--- src/rtl/wb8_mem32_resp.sv ---
// wb8_mem32_resp: Wishbone responder for the 8-bit, 24-bit-address byte bus.
// Maps a window of that bus onto a 32-bit synchronous word memory port, one byte per bus cycle.
// Optional feature: define WB8_MEM32_RDBUF_EN to add a one-word read buffer so the bridge's
// four consecutive byte reads of a word cost a single memory read. Without it every read
// goes to memory and cache_inv_i is ignored.
// Bit numbering is big-endian throughout: bit 0 is the MSB, byte lane 0 is bits [0:7].
module wb8_mem32_resp #(
    parameter int          MEM_AW   = 11,
    parameter logic [23:0] BASE_ADR = 24'h000000
) (
    input  logic              clk,
    input  logic              reset_n,
    input  logic [0:23]       wb_adr_i,
    input  logic [0:7]        wb_dat_i,
    output logic [0:7]        wb_dat_o,
    input  logic              wb_we_i,
    input  logic [0:0]        wb_sel_i,
    input  logic              wb_stb_i,
    input  logic              wb_cyc_i,
    output logic              wb_ack_o,
    output logic [0:MEM_AW-1] mem_adr_o,
    output logic              mem_en_o,
    output logic              mem_we_o,
    output logic [0:3]        mem_be_o,
    output logic [0:31]       mem_dat_o,
    input  logic [0:31]       mem_dat_i,
    input  logic              cache_inv_i
);

    typedef enum logic [1:0] {
        IDLE    = 2'd0,
        RD_WAIT = 2'd1,
        ACK     = 2'd2
    } state_e;

    // Clears the byte offset inside the window, leaving only the bits that select the window.
    localparam logic [23:0] WIN_MASK = ~((24'd4 << MEM_AW) - 24'd1);

    state_e            state_q, state_d;
    logic [0:7]        rdata_q, rdata_d;
    logic              mem_en_q, mem_en_d;
    logic              mem_we_q, mem_we_d;
    logic [0:3]        mem_be_q, mem_be_d;

    logic              hit;
    logic              req;
    logic [1:0]        lane;
    logic [4:0]        lane_bit;
    logic [0:MEM_AW-1] word_adr;
    logic              buf_hit;

    assign hit      = ((wb_adr_i & WIN_MASK) == BASE_ADR);
    assign req      = wb_cyc_i & wb_stb_i & hit;
    assign lane     = wb_adr_i[22:23];
    assign lane_bit = {lane, 3'b000};
    assign word_adr = wb_adr_i[22-MEM_AW:21];

`ifdef WB8_MEM32_RDBUF_EN
    logic [0:31]       rbuf_q, rbuf_d;
    logic [0:MEM_AW-1] tag_q, tag_d;
    logic              valid_q, valid_d;

    assign buf_hit = valid_q && (tag_q == word_adr);
`else
    logic unused_cache_inv;

    assign buf_hit          = 1'b0;
    assign unused_cache_inv = cache_inv_i;
`endif

    // Next-state and registered-output decode for the IDLE/RD_WAIT/ACK sequencer.
    always_comb begin
        // NOTE: every signal written here gets a default first, so no path can infer a latch.
        state_d  = state_q;
        rdata_d  = rdata_q;
        mem_en_d = 1'b0;
        mem_we_d = 1'b0;
        mem_be_d = 4'b0000;
`ifdef WB8_MEM32_RDBUF_EN
        rbuf_d   = rbuf_q;
        tag_d    = tag_q;
        valid_d  = valid_q;
`endif
        case (state_q)
            IDLE: begin
                if (req) begin
                    if (wb_we_i) begin
                        // A write with sel=0 still completes on the bus but touches nothing.
                        mem_en_d = wb_sel_i[0];
                        mem_we_d = wb_sel_i[0];
                        mem_be_d = wb_sel_i[0] ? (4'b1000 >> lane) : 4'b0000;
`ifdef WB8_MEM32_RDBUF_EN
                        if (wb_sel_i[0] && buf_hit) begin
                            rbuf_d[lane_bit +: 8] = wb_dat_i;
                        end
`endif
                        state_d = ACK;
                    end else if (buf_hit) begin
`ifdef WB8_MEM32_RDBUF_EN
                        rdata_d = rbuf_q[lane_bit +: 8];
`endif
                        state_d = ACK;
                    end else begin
                        mem_en_d = 1'b1;
                        state_d  = RD_WAIT;
                    end
                end
            end
            RD_WAIT: begin
                // Memory returns the word for the held address while mem_en_o is high.
`ifdef WB8_MEM32_RDBUF_EN
                rbuf_d  = mem_dat_i;
                tag_d   = word_adr;
                valid_d = 1'b1;
`endif
                if (wb_cyc_i) begin
                    rdata_d = mem_dat_i[lane_bit +: 8];
                    state_d = ACK;
                end else begin
                    state_d = IDLE;
                end
            end
            ACK: begin
                // Master still holds the finished request here; the next byte is taken in IDLE.
                state_d = IDLE;
            end
            default: begin
                state_d = IDLE;
            end
        endcase
`ifdef WB8_MEM32_RDBUF_EN
        // Another agent wrote memory: the buffered copy is stale, even one captured this cycle.
        if (cache_inv_i) begin
            valid_d = 1'b0;
        end
`endif
    end

    // State and bus/memory output registers.
    always_ff @(posedge clk or negedge reset_n) begin
        // NOTE: sequential state uses non-blocking assignments so all flops update together.
        if (!reset_n) begin
            state_q  <= IDLE;
            rdata_q  <= '0;
            mem_en_q <= 1'b0;
            mem_we_q <= 1'b0;
            mem_be_q <= '0;
        end else begin
            state_q  <= state_d;
            rdata_q  <= rdata_d;
            mem_en_q <= mem_en_d;
            mem_we_q <= mem_we_d;
            mem_be_q <= mem_be_d;
        end
    end

`ifdef WB8_MEM32_RDBUF_EN
    // Buffer valid flag; reset discards any buffered or in-flight word.
    always_ff @(posedge clk or negedge reset_n) begin
        if (!reset_n) begin
            valid_q <= 1'b0;
        end else begin
            valid_q <= valid_d;
        end
    end

    // Buffered word and its tag.
    always_ff @(posedge clk) begin
        // NOTE: data and tag carry no reset; they are never used while valid_q is low.
        rbuf_q <= rbuf_d;
        tag_q  <= tag_d;
    end
`endif

    assign wb_ack_o  = (state_q == ACK) & wb_cyc_i;
    assign wb_dat_o  = rdata_q;
    assign mem_en_o  = mem_en_q;
    assign mem_we_o  = mem_we_q;
    assign mem_be_o  = mem_be_q;
    assign mem_adr_o = word_adr;
    assign mem_dat_o = {4{wb_dat_i}};

endmodule
--- config.mk ---
export PLATFORM = ihp-sg13g2
export DESIGN_NAME = wb8_mem32_resp
export DESIGN_NICKNAME = d
export VERILOG_FILES = /design/src/rtl/wb8_mem32_resp.sv
export SDC_FILE = /design/constraint.sdc
export NUM_CORES = 1
export LEC_CHECK = 0
export BUFFER_PORTS_ARGS = -buffer_cell sg13g2_buf_2
export CAP_MARGIN = 20
export CORE_MARGIN = 25
export CORE_UTILIZATION = 39
export DETAILED_ROUTE_END_ITERATION = 6
export GPL_ROUTABILITY_DRIVEN = 0
export GPL_TIMING_DRIVEN = 1
export HOLD_SLACK_MARGIN = 0.1
export MAX_ROUTING_LAYER = Metal4
export PLACE_DENSITY = 0.92
export SYNTH_ARGS = -nofsm -noshare
export SYNTH_HDL_FRONTEND = slang
export SYNTH_SLANG_ARGS = --single-unit
--- constraint.sdc ---
create_clock -name clk -period 2.2 [get_ports clk]
set_clock_uncertainty 0.1 [all_clocks]
set_input_delay 0.11 -clock clk [delete_from_list [all_inputs] [get_ports clk]]
set_output_delay 0.11 -clock clk [all_outputs]
set_load 0.005 [all_outputs]
==> metrics, run 1 <==
outcome=finished clean; DR iter-0 viols=13; Post-CTS Setup Bufs=0; Hold/Removal Path Class=input pin to output pin; Tapcell Cnt=0; CTS buffer count=5; critical path arrival=1.27 ns; CP Launch Type=input pin; io pins=between 100 and 150; synthesized area=1818 um^2; Leakage=146.6 nW; clk root buf=buf_2; setup_tns=0 ns; Crit-path slowest cell=dlygate4sd3_1; FF-to-FF End=mem_be_o[3]; min Tclk post-route=1.332 ns; multi-input logic area=665.9 um^2; r2r setup slk=1.20 ns; DRT antenna net count=0; min-delay src=wb_adr_i[16]; ANT cells=0; largest net degree at the start of global routing=9; drt first pass iters=4; hold path cells=0; IO Port Bufs=65; combinational power share=roughly an eighth; initial antenna violation count=0; post-layout instance area=2203 um^2; syn_area_per_cell=17.48 um^2; clock sink count=16; Vias=around 760; Sw Ratio=approximately 14%; element type at the critical path end=flip-flop; Yosys reg bits=16; Clk Latency, worst-skew pair=0.17 ns; Max Fclk=roughly 750 MHz; Vias per Instance=5.603; CTS tree=done; first-pass GRT wire length=just under 7000 um; Final Hold Viols=0; unrepaired setup endpoints after global routing=false; Setup Crit Path Kind=input pin to flip-flop; DIE AREA=between 10000 and 15000 um^2; Syn Nets=~180; final net count=209; Max Root-Sink Buffers=2; Die W=118.3 um; worst-path fanout max=2; final setup fails=0; Residual DRC=0; relative max-transition margin=89.93%; most frequent CP cell=dlygate4sd3_1; Reg area=783.8 um^2; Initial Utilization=41.80%; Post-Layout Cell Count=136; internal power=0.0004809 W; total global-route track usage=6.549%; register area share after synthesis=43.11%; Post-Place Cells=127; max-fanout violation count=0; worst reg2reg path depth=3; total grt overflow=0; Ys Warns=1; hpwl dp=around 4200 um; Psw=0.00008122 W; H-tree depth=2; cell count after synthesis=about 100; worst vdd ir=0.9800 mV; # rows=17; Clk pwr share=18.3%; max-slew violation count=0; CORE AREA=4349 um^2; crit-path cells=dlygate4sd3_1 -> buf_2 -> nor4_2 -> dlygate4sd3_1 -> nand2_1 -> a22oi_1; share of layout cells above drive strength 1=52.21%; Tcrit/Tclk final=between 60% and 70%; count of cell types in the netlist=19; reg2reg start=state_q[0]; power density cells=255.3 nW/um^2; Area Overhead vs Synth=21.16%; Seq pwr share=69.7%; worst slew pin tran=0.2526 ns; Final Routed Wirelength=4769 um; Die H=~120 um; hold path endpoint=mem_adr_o[5]; number of max-cap violations=0; Post-DP Area=approximately 2100 um^2; vias in the first global route=856; Filler cells=259; routed wire length per instance=35.07 um; Crit path largest cell delay=0.41 ns; required time worst endpoint=2.14 ns; Clock transition at path regs=0.05 ns
per-stage QoR:
stage / total power (W) / hold slack [ns] / setup slack (ns) / util (%)
floorplan: 0.0004419 / 0.06585 / 1.299 / -
global placement: 0.0004587 / 0.1200 / 1.125 / 48.10
detailed placement: 0.0004617 / 0.1200 / 1.079 / 48.10
CTS: 0.0005645 / 0.1200 / 0.9113 / 50.65
global route: 0.0005833 / 0.1200 / 0.8361 / 50.65
finish: 0.0005623 / 0.1200 / 0.8678 / 50.65
synth_stat cells:
cell type | count | area (um^2)
mux2_1 | 8 | 145.2
nand3b_1 | 1 | 12.70
nor2_1 | 4 | 29.03
nor4_1 | 5 | 54.43
dfrbpq_1 | 16 | 783.8
or3_1 | 1 | 12.70
nand2b_1 | 1 | 9.072
mux4_1 | 8 | 304.8
and2_1 | 1 | 9.072
inv_1 | 3 | 16.33
nand3_1 | 1 | 9.072
nor4_2 | 1 | 21.77
buf_1 | 44 | 319.3
buf_2 | 2 | 18.14
a22oi_1 | 1 | 10.85
buf_4 | 1 | 14.52
nor2b_1 | 1 | 9.072
a21oi_1 | 1 | 9.072
nand2_1 | 4 | 29.03
metal layers:
metal / routed length, um / GRT usage [%] / vias to the layer above
Metal1: - / - / 401
Metal2: 2531 / 11.76 / 329
Metal3: 2108 / 7.040 / 32
Metal4: 129 / 0.7014 / 0
Metal5: 0 / - / -
cell type report:
type                            count  share of cell area, %
Clock buffer                        5                  2.059
Inverter                            3                 0.7414
Multi-Input combinational cell     38                  30.23
Sequential cell                    16                  35.58
Timing Repair Buffer               74                  31.38
sequential cells by signal (all words and copies together), names as in the netlist:
signal    count
state_q       2
mem_we_o      1
mem_en_o      1
wb_dat_o      8
mem_be_o      4
worst max-delay path: cells and delay by family:
kind            cells  cell delay (ns)
simple gates        2             0.21
buf+inv             3             0.86
compound gates      1             0.09
power by group through the flow:
stage                     combinational (W)  sequential, W  clock (W)
after floorplan                   0.0000442       0.000398          0
after global placement            0.0000613       0.000397          0
after detailed placement          0.0000643       0.000397          0
after CTS                         0.0000678       0.000392   0.000105
after global routing              0.0000726       0.000391   0.000120
final                             0.0000673       0.000392   0.000103
timing repair:
item | CTS | global route
setup endpoints to repair | 0 | 0
hold buffers | 4 | 0
endpoints found under the hold margin | 8 | 0
gates resized for setup | 0 | 0
worst max-delay path by stage:
stage                  from          end  slack (ns)
2_1_floorplan   wb_adr_i[6]  mem_be_o[0]        1.30
3_5_place_dp    wb_adr_i[6]  mem_be_o[3]        1.08
4_1_cts        wb_adr_i[10]   state_q[1]        0.91
6_report       wb_adr_i[10]   state_q[1]        0.87
3_3_place_gp    wb_adr_i[6]  mem_be_o[0]        1.13
5_1_grt        wb_adr_i[10]   state_q[1]        0.84
logic make-up (layout without fill, tap and decap cells):
kind of cell | count (synthesis) | count (layout) | share of synthesized area [%]
buffers and inverters | 50 | 82 | 20.26
AND/OR/NAND/NOR | 20 | 20 | 10.78
multiplexers | 16 | 16 | 24.75
flip-flops | 16 | 16 | 43.11
AO/OA/AOI/OAI | 2 | 2 | 1.096
cells in the final DEF, fill, tap and decap left out:
| cell type | Yosys | layout |
|---|---|---|
| nand3_1 | 1 | 1 |
| buf_2 | 2 | 70 |
| and2_1 | 1 | 1 |
| nor4_1 | 5 | 5 |
| nor2b_1 | 1 | 1 |
| a22oi_1 | 1 | 1 |
| inv_1 | 3 | 3 |
| nand3b_1 | 1 | 1 |
| dfrbpq_1 | 16 | 16 |
| nand2_1 | 4 | 4 |
| mux4_1 | 8 | 8 |
| nor4_2 | 1 | 1 |
| dlygate4sd3_1 | 0 | 4 |
| mux2_1 | 8 | 8 |
| buf_1 | 44 | 5 |
| a21oi_1 | 1 | 1 |
| or3_1 | 1 | 1 |
| nor2_1 | 4 | 4 |
| nand2b_1 | 1 | 1 |
No activity file was read; power rests on OpenSTA's default activity.
==> inputs of run 2 (changes only) <==
- ABC_AREA: unset -> 1
- CORE_UTILIZATION: 39 -> 35
- PLACE_DENSITY: 0.92 -> 0.84
- clock period: 2.2 -> 1.2 ns (I/O delays scaled with it)
==> metrics, run 2 <==
multi-input logic area=800.2 um^2 (was 665.9 um^2); ANT cells=0 (unchanged); internal power=0.001024 W (was 0.0004809 W); number of flip-flops in the largest register=8 (unchanged); first-pass GRT wire length=9525 um (was 6811 um); total grt overflow=0 (unchanged); Clk Latency, worst-skew pair=0.18 ns (was 0.17 ns); initial antenna violation count=0 (unchanged); Die W=126.3 um (was 118.3 um); DRT antenna net count=0 (unchanged); critical path arrival=1.12 ns (was 1.27 ns); cell depth of the worst setup path=7 (was 6); Reg area=783.8 um^2 (unchanged); Filler cells=303 (was 259); Sw Ratio=16.34% (was 14.44%); Tcrit/Tclk final=96.18%; number of max-cap violations=0 (unchanged); area leader, netlist=dfrbpq_1 (unchanged); max-slew violation count=0 (unchanged); required time worst endpoint=1.16 ns (was 2.14 ns); count of cell types in the netlist=16 (was 19); Leakage=171.4 nW (was 146.6 nW); Worst Setup SP=wb_stb_i (was wb_adr_i[10]); final setup fails=0 (unchanged); Final Routed Wirelength=7023 um (was 4769 um); IO Port Bufs=65 (unchanged); relative max-transition margin=90.23% (was 89.93%); crit path capture=state_q[0] (was state_q[1]); Yosys reg bits=16 (unchanged); min Tclk post-route=roughly 1.2 ns; CP Launch Type=input pin (unchanged); Die H=126.3 um (was 118.3 um); Ys Warns=1 (unchanged); Hold/Removal Path Class=input pin to flip-flop (was input pin to output pin); DR iter-0 viols=61 (was 13); Vias=1225 (was 762); crit-path cells=dlygate4sd3_1 -> buf_2 -> nand2_1 -> nor2_2 -> nand2_2 -> nor2_2 -> dlygate4sd3_1 (was dlygate4sd3_1 -> buf_2 -> nor4_2 -> dlygate4sd3_1 -> nand2_1 -> a22oi_1); synthesized area=2039 um^2 (was 1818 um^2); synth cell count leaders=buf_1, nor2_1, nand2_1 (was buf_1, dfrbpq_1, mux2_1, mux4_1, nor4_1); share of layout cells above drive strength 1=32.40% (was 52.21%); max-fanout violation count=0 (unchanged); Residual DRC=0 (unchanged); most frequent cells in the layout=buf_2, dlygate4sd3_1, nor2_1 (was buf_2, dfrbpq_1, mux4_1, mux2_1); Post-DP Area=2292 um^2 (was 2092 um^2); power density cells=389.7 nW/um^2 (was 255.3 nW/um^2); worst-path fanout max=3 (was 2); Buf+Inv Stages, Crit Path=3 (unchanged); io pins=129 (unchanged); routed wire length per instance=28.09 um (was 35.07 um); most common cell after layout, fill and taps aside=buf_2 (unchanged); worst reg2reg path depth=4 (was 3); Initial Utilization=37.44% (was 41.80%); drt first pass iters=3 (was 4); CTS tree=done (unchanged); clock sink count=16 (unchanged); reg2reg start=state_q[1] (was state_q[0]); worst vdd ir=3.166 mV (was 0.9800 mV); Clock transition at path regs=0.04 ns (was 0.05 ns); CORE AREA=5447 um^2 (was 4349 um^2); Seq pwr share=58.9% (was 69.7%); DIE AREA=15960 um^2 (was 13990 um^2); Max Fclk=about 870 MHz; setup_tns=0 ns (unchanged); Crit-path slowest cell=dlygate4sd3_1 (unchanged); element type at the critical path end=flip-flop (unchanged); Util after Layout=57.66% (was 50.65%); clk root buf=buf_4 (was buf_2); H-tree depth=2 (unchanged); Max Root-Sink Buffers=2 (unchanged); register area share after synthesis=38.43% (was 43.11%); Final Hold Viols=0 (unchanged); Setup Crit Path Kind=input pin to flip-flop (unchanged); hold_buf cts=47 (was 4); post-synth top area share=38.43% (was 43.11%); Clk pwr share=22.3% (was 18.3%); # rows=19 (was 17); final net count=323 (was 209); Vias per Instance=4.900 (was 5.603); combinational power share=18.8% (was 12.0%); largest net degree at the start of global routing=9 (unchanged); total global-route track usage=8.067% (was 6.549%); worst slew pin tran=0.2449 ns (was 0.2526 ns); top_reg_cell synth=dfrbpq_1 (unchanged); vias in the first global route=1234 (was 856); Crit path largest cell delay=0.36 ns (was 0.41 ns); Tapcell Cnt=0 (unchanged); CTS buffer count=5 (unchanged); post-layout instance area=3141 um^2 (was 2203 um^2); Area Overhead vs Synth=54.00% (was 21.16%); Syn Nets=243 (was 175); FF-to-FF End=state_q[0] (was mem_be_o[3]); r2r setup slk=0.13 ns (was 1.20 ns); outcome=finished clean (unchanged); hpwl dp=4527 um (was 4226 um); cell count after synthesis=172 (was 104); Final WS setup=0.04590 ns (was 0.8678 ns); Synth area leaders=dfrbpq_1, buf_1, nor2_1, nand3_1, nand2_1 (was dfrbpq_1, buf_1, mux4_1, mux2_1, nor4_1); most common cell in the netlist=buf_1 (unchanged); syn_area_per_cell=11.86 um^2 (was 17.48 um^2); Crit path max-delay family=buffers and inverters (unchanged); Psw=0.0002000 W (was 0.00008122 W); setup slack at placement=0.1618 ns (was 1.079 ns)
-- run 2: changes by cell type after synthesis, sizes merged, moves of 5 or more --
cell,delta
inv,+10
nand2,+17
o21ai,+5
mux4,-8
mux2,-8
nand3,+17
nor2b,+7
nor4,-6
nor2,+35
-- run 2: what timing repair did --
item	4_1_cts	5_1_grt
setup buffers	0	2
hold endpoints to repair	60	1
gates resized for setup	0	3
endpoints found under the setup margin	0	2
-- run 2: tightest hold or removal path: stages --
cell     delay [ns]
buf_2          0.05
nor2_1         0.03
nand2_1        0.04
nor2_2         0.04
nand2_2        0.04
a21oi_1        0.03
-- run 2: cells by family (layout without fill, tap and decap cells) --
family                 after synthesis  after routing  synth area share (%)
buffers and inverters               59            137                 22.86
DFF                                 16             16                 38.43
AOI/OAI and AO/OA                    8              8                 3.559
and+or+nand+nor                     89             89                 35.14
-- run 2: per-stage QoR --
stage	hold slack (ns)	power, W	instances
after floorplan	0.05701	0.0008089	172
after global placement	0.02002	0.0008398	197
after detailed placement	0.02002	0.0008420	197
after CTS	0.06932	0.001226	249
after global routing	0.05118	0.001273	250
final	0.04535	0.001224	250
-- run 2: area by class of cell --
| class | instances | share of cell area, % |
|---|---|---|
| Timing Repair Buffer | 119 | 44.60 |
| Sequential cell | 16 | 24.96 |
| Clock buffer | 5 | 2.311 |
| Inverter | 13 | 2.657 |
| Multi-Input combinational cell | 97 | 25.48 |
-- run 2: routing by layer --
layer	track usage, %	wire length (um)	up-vias
Metal2	14.88	3940	537
Metal4	0.1465	80	0
Metal5	-	0	-
Metal3	8.917	3002	27
Metal1	-	-	661
-- run 2: power groups by stage --
stage               Clock [W]  Combinational [W]  Sequential [W]
floorplan                   0          0.0000794        0.000729
global placement            0           0.000111        0.000729
detailed placement          0           0.000113        0.000729
CTS                  0.000277           0.000227        0.000721
global route         0.000304           0.000249        0.000720
finish               0.000273           0.000230        0.000721
-- run 2: worst min-delay path by stage --
stage	start	end	cells past startpoint
3_3_place_gp	wb_adr_i[15]	mem_adr_o[4]	0
5_1_grt	wb_adr_i[9]	mem_en_o	6
2_1_floorplan	reset_n	mem_be_o[0]	0
6_report	wb_adr_i[9]	mem_en_o	6
3_5_place_dp	wb_adr_i[15]	mem_adr_o[4]	0
4_1_cts	wb_adr_i[5]	state_q[1]	6
==> inputs of run 3 (changes only) <==
- PLACE_DENSITY: 0.84 -> 0.85
==> metrics, run 3 (synthesis gave the netlist of run 2 again) <==
critical path arrival=1.13 ns (was 1.12 ns); H-tree depth=2 (unchanged); Vias=1216 (was 1225); WL Metal2=3587 um (was 3940 um); Post-DP Area=2284 um^2 (was 2292 um^2); worst-path fanout max=1 (was 3); most common cell after layout, fill and taps aside=buf_2 (unchanged); Clk Latency, worst-skew pair=0.18 ns (about the same); Metal3 usage=9.142% (was 8.917%); power density cells=390.7 nW/um^2 (was 389.7 nW/um^2); share of layout cells above drive strength 1=31.98% (was 32.40%); worst vdd ir=3.275 mV (was 3.166 mV); most frequent cells in the layout=buf_2, dlygate4sd3_1, nor2_1 (unchanged); Max Root-Sink Buffers=2 (unchanged); Tapcell Cnt=0 (unchanged); initial antenna violation count=0 (unchanged); IO Port Bufs=65 (unchanged); Initial Utilization=37.44% (unchanged); final setup fails=0 (unchanged); Crit path largest cell delay=0.39 ns (was 0.36 ns); total grt overflow=0 (unchanged); # rows=19 (unchanged); Metal2 Use GR=14.21% (was 14.88%); Tcrit/Tclk final=96.99% (was 96.18%); GR Util Metal4=0.7030% (was 0.1465%); io pins=129 (unchanged); Setup Crit Path Kind=input pin to flip-flop (unchanged); Die H=126.3 um (unchanged); Final Hold Viols=0 (unchanged); WL Metal3=3048 um (was 3002 um); DR iter-0 viols=60 (was 61); Die W=126.3 um (unchanged); DRT antenna net count=0 (unchanged); Metal4 wire length=236 um (was 80 um); Crit-path slowest cell=dlygate4sd3_1 (unchanged); ANT cells=0 (unchanged); Residual DRC=0 (unchanged); Final Routed Wirelength=6872 um (was 7023 um); relative max-transition margin=90.24% (was 90.23%); total global-route track usage=8.121% (was 8.067%); max-slew violation count=0 (unchanged); Clock transition at path regs=0.03 ns (was 0.04 ns); CTS buffer count=5 (unchanged); routed wire length per instance=27.82 um (was 28.09 um); CORE AREA=5447 um^2 (unchanged); max-fanout violation count=0 (unchanged); clock sink count=16 (unchanged); drt first pass iters=4 (was 3); CTS tree=done (unchanged); clk root buf=buf_4 (unchanged); DIE AREA=15960 um^2 (unchanged); vias in the first global route=1256 (was 1234); hpwl dp=4525 um (was 4527 um); largest net degree at the start of global routing=9 (unchanged); element type at the critical path end=flip-flop (unchanged); outcome=finished clean (unchanged); Vias per Instance=4.923 (was 4.900); crit-path cells=dlygate4sd3_1 -> buf_2 -> nand2_1 -> nand3_1 -> dlygate4sd3_1 -> nor2_1 -> nor2_1 (was dlygate4sd3_1 -> buf_2 -> nand2_1 -> nor2_2 -> nand2_2 -> nor2_2 -> dlygate4sd3_1); required time worst endpoint=1.17 ns (was 1.16 ns); worst slew pin tran=0.2448 ns (was 0.2449 ns); final net count=320 (was 323); unrepaired setup endpoints after global routing=false; Area Overhead vs Synth=52.49% (was 54.00%); number of max-cap violations=0 (unchanged); first-pass GRT wire length=9691 um (was 9525 um); Leakage=171.5 nW (was 171.4 nW); CP Launch Type=input pin (unchanged); Post-CTS Setup Bufs=0 (unchanged); Hold/Removal Path Class=input pin to flip-flop (unchanged); number of flip-flops in the largest register=8 (unchanged); setup_tns=0 ns (unchanged); Util after Layout=57.10% (was 57.66%); busiest grt layer=Metal2 (unchanged); min Tclk post-route=1.164 ns (was 1.154 ns); post-layout instance area=3110 um^2 (was 3141 um^2); Max Fclk=859.2 MHz (was 866.5 MHz)
run 3: cell types whose count changed in the layout (fill, tap and decap cells not counted), sizes merged:
cell,delta
dlygate4sd3,-1
dlygate4sd2,+1
buf,-3
run 3: routing by layer:
metal   share of wire [%]  vias up
Metal1                  -      656
Metal2                 52      520
Metal3                 44       40
Metal4                3.4        0
Metal5                  0        -
run 3: critical path, delay by kind of cell:
family | cells | cell delay (ns)
AND/OR/NAND/NOR | 4 | 0.24
buffers and inverters | 3 | 0.83
run 3: stage by stage:
stage	power, W	hold slack [ns]	setup slack, ns	std cells
after detailed placement	0.0008409	0.02002	0.1240	196
final	0.001215	0.09247	0.03617	247
after global placement	0.0008384	0.02002	0.2016	196
after global routing	0.001261	0.1221	0.01029	247
after CTS	0.001219	0.09965	0.01907	247
after floorplan	0.0008089	0.05701	0.3213	172
run 3: area by class of cell:
class	instances	area (um^2)
Multi-Input combinational cell	97	792.9
Clock buffer	5	72.58
Inverter	13	83.46
Sequential cell	16	783.8
Timing Repair Buffer	116	1377
Fill cell	307	2337
run 3: where the power goes:
group,internal [W],switching (W)
Combinational,0.000148,0.0000778
Clock,0.000152,0.000115
Sequential,0.000721,0.000000204
Total,0.00102,0.000193
run 3: timing repair:
action                                  4_1_cts  5_1_grt
endpoints found under the setup margin        0        3
hold buffers                                 46        0
gates resized for setup                       0        2
endpoints found under the hold margin        59        0
run 3: worst paths after layout:
| check | startpoint | end | slack (ns) | depth (start not counted) |
|---|---|---|---|---|
| worst max-delay path | mem_dat_i[8] | wb_dat_o[0] | 0.04 | 7 |
| worst min-delay path | wb_adr_i[5] | mem_we_o | 0.09 | 6 |
| worst max register to register | state_q[1] | wb_dat_o[0] | 0.10 | 7 |
| worst min register to register | wb_dat_o[4] | wb_dat_o[4] | 0.21 | 2 |
| max in group asynchronous | reset_n | wb_dat_o[0] | 0.77 | 2 |
| min in group asynchronous | reset_n | state_q[1] | 0.19 | 2 |
